`src/rtl/serial_op_engine.sv`:
```
// Beat-serial operand loader, opcode-driven accumulator and beat-serial result streamer.
// Optional macro SERIAL_OP_ENGINE_ACC_KEEP_EN keeps acc across runs instead of clearing it on start.
module serial_op_engine #(
    parameter int N = 32,
    parameter int W = 4
) (
    input  logic         clk,
    input  logic         rst,
    input  logic         start,
    input  logic         abort,
    input  logic         in_valid,
    output logic         in_ready,
    input  logic [W-1:0] a_in,
    input  logic [W-1:0] b_in,
    input  logic         op_valid,
    output logic         op_ready,
    input  logic [2:0]   op_code,
    input  logic         op_last,
    output logic         out_valid,
    input  logic         out_ready,
    output logic [W-1:0] out_data,
    output logic         out_last,
    output logic         done,
    output logic [1:0]   state_o
);

    localparam int BEATS = N / W;
    localparam int BW    = $clog2(BEATS);
    localparam logic [BW-1:0] LAST_BEAT = BW'(BEATS - 1);

    if ((N % 2 != 0) || (N % W != 0) || (BEATS < 2) || ((BEATS & (BEATS - 1)) != 0)) begin : g_param_check
        $error("serial_op_engine: N must be even, a multiple of W, and N/W a power of two >= 2");
    end

    typedef enum logic [1:0] {
        IDLE   = 2'd0,
        LOAD   = 2'd1,
        EXEC   = 2'd2,
        UNLOAD = 2'd3
    } state_t;

    state_t          state_q, state_d;
    logic [N-1:0]    a_q, a_d;
    logic [N-1:0]    b_q, b_d;
    logic [N-1:0]    acc_q, acc_d;
    logic [BW-1:0]   beat_q, beat_d;
    logic            done_q, done_d;

    function automatic logic [N-1:0] apply_op(input logic [2:0] code, input logic [N-1:0] a,
                                              input logic [N-1:0] b, input logic [N-1:0] c);
        logic [N:0]   sum;
        logic [N-1:0] mn;
        logic [N-1:0] mx;
        logic [N-1:0] res;
        sum = {1'b0, a} + {1'b0, b};
        mn  = (a < b) ? a : b;
        mx  = (a < b) ? b : a;
        res = '0;
        case (code)
            3'd0: res = (a & b) | c;
            3'd1: res = (a ^ b) + c;
            3'd2: res = (mx - mn) ^ c;
            3'd3: res = {c[N-1:N/2], mn[N/2-1:0]};
            3'd4: res = mx + (c << 1);
            // Saturate to all-ones when the unsigned add overflows N bits.
            3'd5: res = (sum[N] ? {N{1'b1}} : sum[N-1:0]) & c;
            3'd6: res = ((a & b) + ((a ^ b) >> 1)) | c;
            3'd7: res = {a[N-2:0], a[N-1]} ^ b ^ c;
            default: res = c;
        endcase
        return res;
    endfunction

    always_ff @(posedge clk or negedge rst) begin
        if (!rst) begin
            state_q <= IDLE;
            a_q     <= '0;
            b_q     <= '0;
            acc_q   <= '0;
            beat_q  <= '0;
            done_q  <= 1'b0;
        end else begin
            state_q <= state_d;
            a_q     <= a_d;
            b_q     <= b_d;
            acc_q   <= acc_d;
            beat_q  <= beat_d;
            done_q  <= done_d;
        end
    end

    // Abort is tested before any handshake so an aborted cycle never writes or advances.
    always_comb begin
        state_d = state_q;
        a_d     = a_q;
        b_d     = b_q;
        acc_d   = acc_q;
        beat_d  = beat_q;
        done_d  = 1'b0;
        case (state_q)
            IDLE: begin
                if (start) begin
                    state_d = LOAD;
                    a_d     = '0;
                    b_d     = '0;
                    beat_d  = '0;
`ifndef SERIAL_OP_ENGINE_ACC_KEEP_EN
                    acc_d   = '0;
`endif
                end
            end
            LOAD: begin
                if (abort) begin
                    state_d = IDLE;
                    beat_d  = '0;
                end else if (in_valid) begin
                    a_d[int'(beat_q)*W +: W] = a_in;
                    b_d[int'(beat_q)*W +: W] = b_in;
                    if (beat_q == LAST_BEAT) begin
                        state_d = EXEC;
                        beat_d  = '0;
                    end else begin
                        beat_d  = beat_q + BW'(1);
                    end
                end
            end
            EXEC: begin
                if (abort) begin
                    state_d = IDLE;
                    beat_d  = '0;
                end else if (op_valid) begin
                    acc_d = apply_op(op_code, a_q, b_q, acc_q);
                    if (op_last) begin
                        state_d = UNLOAD;
                        beat_d  = '0;
                    end
                end
            end
            UNLOAD: begin
                if (abort) begin
                    state_d = IDLE;
                    beat_d  = '0;
                end else if (out_ready) begin
                    if (beat_q == LAST_BEAT) begin
                        state_d = IDLE;
                        beat_d  = '0;
                        done_d  = 1'b1;
                    end else begin
                        beat_d  = beat_q + BW'(1);
                    end
                end
            end
            default: state_d = IDLE;
        endcase
    end

    assign in_ready  = (state_q == LOAD);
    assign op_ready  = (state_q == EXEC);
    assign out_valid = (state_q == UNLOAD);
    assign out_data  = out_valid ? acc_q[int'(beat_q)*W +: W] : '0;
    assign out_last  = out_valid && (beat_q == LAST_BEAT);
    assign done      = done_q;
    assign state_o   = state_q;

endmodule
```
`config.mk`:
```
export PLATFORM = ihp-sg13g2
export DESIGN_NAME = serial_op_engine
export DESIGN_NICKNAME = d
export VERILOG_FILES = /design/src/rtl/serial_op_engine.sv
export SDC_FILE = /design/constraint.sdc
export NUM_CORES = 1
export LEC_CHECK = 0
export ABC_AREA = 1
export BUFFER_PORTS_ARGS = -buffer_cell sg13g2_buf_2
export CAP_MARGIN = 25
export CORE_MARGIN = 22
export CORE_UTILIZATION = 65
export CTS_CLUSTER_SIZE = 8
export DETAILED_ROUTE_END_ITERATION = 12
export MAX_ROUTING_LAYER = Metal4
export PLACE_DENSITY = 0.89
export SLEW_MARGIN = 20
export SYNTH_ARGS = -nofsm -noshare
export SYNTH_HDL_FRONTEND = slang
export SYNTH_SLANG_ARGS = --single-unit
export TNS_END_PERCENT = 50
```
`constraint.sdc`:
```
create_clock -name clk -period 5.4 [get_ports clk]
set_clock_uncertainty 0.2 [all_clocks]
set_input_delay 0.27 -clock clk [delete_from_list [all_inputs] [get_ports clk]]
set_output_delay 0.27 -clock clk [all_outputs]
set_load 0.01 [all_outputs]
```
==> summary.txt <==
violated checks: fanout limit
final hold vios: 0
busiest layer in global routing: Metal2
DP HPWL: 48800 um
most frequent cells in the layout: 343 x nand2_1, 273 x o21ai_1, 250 x nor2_1
Hold Crit Class: input port to asynchronous set/reset pin
tap cell count: 0
layout filler cell count: 2145
antenna cell count: 0
commonest non-fill, non-tap cell in the layout: nand2_1
Syn Inst Count: 2250
die width: 242 um
pins over their fanout limit: 1
share of layout cells above drive strength 1: 11.4%
synthesized flop and latch total: 102
clock latency on the worst-skew pair: 0.31 ns
global-route wire length before repair: 96000 um
Total Wirelength: 62900 um
pre-CTS setup slack: 0.417 ns
P&R area growth vs syn: -3.59%
nets: 2239
Die ar.: 58400 um^2
CP Data Required Time: 5.37 ns
vias in the first global route: 14100
Worst Path Max Fanout: 6
H-Tree Depth: 4
pin count of the biggest net entering global routing: 17
Via density: 7.15
Util after Layout: 63.2%
outcome: finished with violations
CP most frequent cell: nand2_1
clk sinks: 102
largest cells by area after synthesis: dfrbpq_1 20%, nand2_1 9.8%, o21ai_1 9.7%
cell taking the most area after synthesis: dfrbpq_1
top-area cell type share of the netlist area: 19.7%
# port buffers: 29
crit end category: register
Mapped Nets: 2269
total of max-cap violations: 0
area of the multi-input gates: 15900 um^2
critical path class: register to register
Num CTS Buffers: 17
gr ovfl total: 0
RD Place Congestion: 0.686
WL/cell: 28.2 um
Final WS setup: 0.293 ns
initial antenna violation count: 0
Die H: 242 um
Metal2 GRT Util: 35.0%
Antenna Nets Post-Route: 0
mapped cell area: 25400 um^2
Row Count: 52
max incr delay on CP: 0.28 ns
DR pass1 iterations: 5
Final setup viols: 0
grt Metal3 use: 20.3%
CTS tree: done
Worst setup SP type: register
Highest Clock Rate: 0.196 GHz
crit path time final: 5.11 ns
CTS Buffer Depth: 2
worst slew pin tran: 1.05 ns
Seq. cell area: 5000 um^2
sequential-to-total area share from yosys stat: 19.7%
Slowest-stage cell, CP: dfrbpq_1
fin. max-slew vios: 0
initial drt markers: 1642
setup TNS: 0 ns
Yosys Warn Count: 1
# IOs: 30
Tcrit/Tclk final: 94.6%
synthesized area per cell: 11.3 um^2
Clk pin slew, worst setup/hold paths: 0.03 ns
Synth cell types: 40
GRT Metal4 Usage: 2.71%
DR vias: 15900
CORE AREA: 38800 um^2
DRC: 0
CP Data Arrival Time: 5.08 ns
Max transition margin: 58.0%
clock root buffer: buf_8
Synth Flop Type: dfrbpq_1
Global Route Usage Sum: 19.4%
starting density of the core: 65.5%
==> worst max-delay path: cells and delay by family (launching register included) <==
kind	cells	cell delay (ns)
AOI/OAI and AO/OA	15	1.92
DFF	1	0.28
xor gates and xnor gates	1	0.16
and+or+nand+nor	25	2.19
buffers and inverters	2	0.24
==> routing by layer <==
layer | share of wire, % | wire, um
Metal2 | 42 | 26500
Metal3 | 42 | 26200
Metal4 | 16 | 10200
Metal5 | 0 | 0
==> area by class of cell <==
cell class / instances / area share [%]
clock buffers: 17 / 3.06
clock inverters: 10 / 0.222
inverters: 251 / 6.41
multi-input cells: 1694 / 64.9
flip-flops and latches: 102 / 20.4
repair buffers: 154 / 4.96
==> cells by family (layout without fill, tap and decap cells) <==
kind of cell	Yosys count	count (layout)	synth area share (%)
xor gates and xnor gates	137	137	7.83
muxes	13	13	0.928
buffers and inverters	454	432	17.8
and+or+nand+nor	997	997	33.1
AOI/OAI and AO/OA	547	547	20.7
DFF	102	102	19.7
==> per-stage QoR <==
stage / cells / instance area, um^2 / hold WS [ns]
after floorplan: 2250 / 25400 / 0.112
after global routing: 2228 / 24500 / 0.0485
after CTS: 2219 / 24400 / 0.0460
final: 2228 / 24500 / 0.0636
after detailed placement: 2190 / 23600 / 0.108
after global placement: 2190 / 23600 / 0.0946
==> Yosys cell counts, types with 13 or more instances <==
| cell type | instances |
|---|---|
| a21oi_1 | 194 |
| a21oi_2 | 13 |
| a221oi_1 | 22 |
| a22oi_1 | 33 |
| buf_1 | 84 |
| buf_2 | 16 |
| buf_4 | 45 |
| buf_8 | 49 |
| dfrbpq_1 | 102 |
| inv_1 | 192 |
| inv_2 | 36 |
| inv_4 | 21 |
| mux2_1 | 13 |
| nand2_1 | 344 |
| nand2_2 | 96 |
| nand2b_1 | 30 |
| nand3_1 | 101 |
| nand4_1 | 65 |
| nor2_1 | 251 |
| nor2_2 | 17 |
| nor2b_1 | 27 |
| nor3_1 | 23 |
| o21ai_1 | 273 |
| xnor2_1 | 113 |
| xor2_1 | 24 |
==> path summary, 6_finish.rpt <==
kind / startpoint / to / slack, ns / cells past startpoint
min reg2reg: acc_q[26] / acc_q[26] / 0.11 / 2
max reg2reg: b_q[1] / acc_q[10] / 0.29 / 43
min in group clk: b_in[1] / b_q[25] / 0.08 / 3
max: b_q[1] / acc_q[10] / 0.29 / 43
min: rst / acc_q[25] / 0.06 / 1
max in group asynchronous: rst / b_q[17] / 3.92 / 5
==> registers in the layout (all words and copies together) (netlist names) <==
signal   count
a_q         32
acc_q       32
b_q         32
beat_q       3
state_o      2
done         1
==> timing repair <==
item,in CTS,in global routing
endpoints found under the hold margin,1,0
hold buffers,2,0
setup endpoints to repair,0,14
resized for setup,0,5
setup buffers,0,9
Power is left out: the tool's default activity adds up to more than one toggle a clock period on the data nets, which glitch-free logic cannot reach.
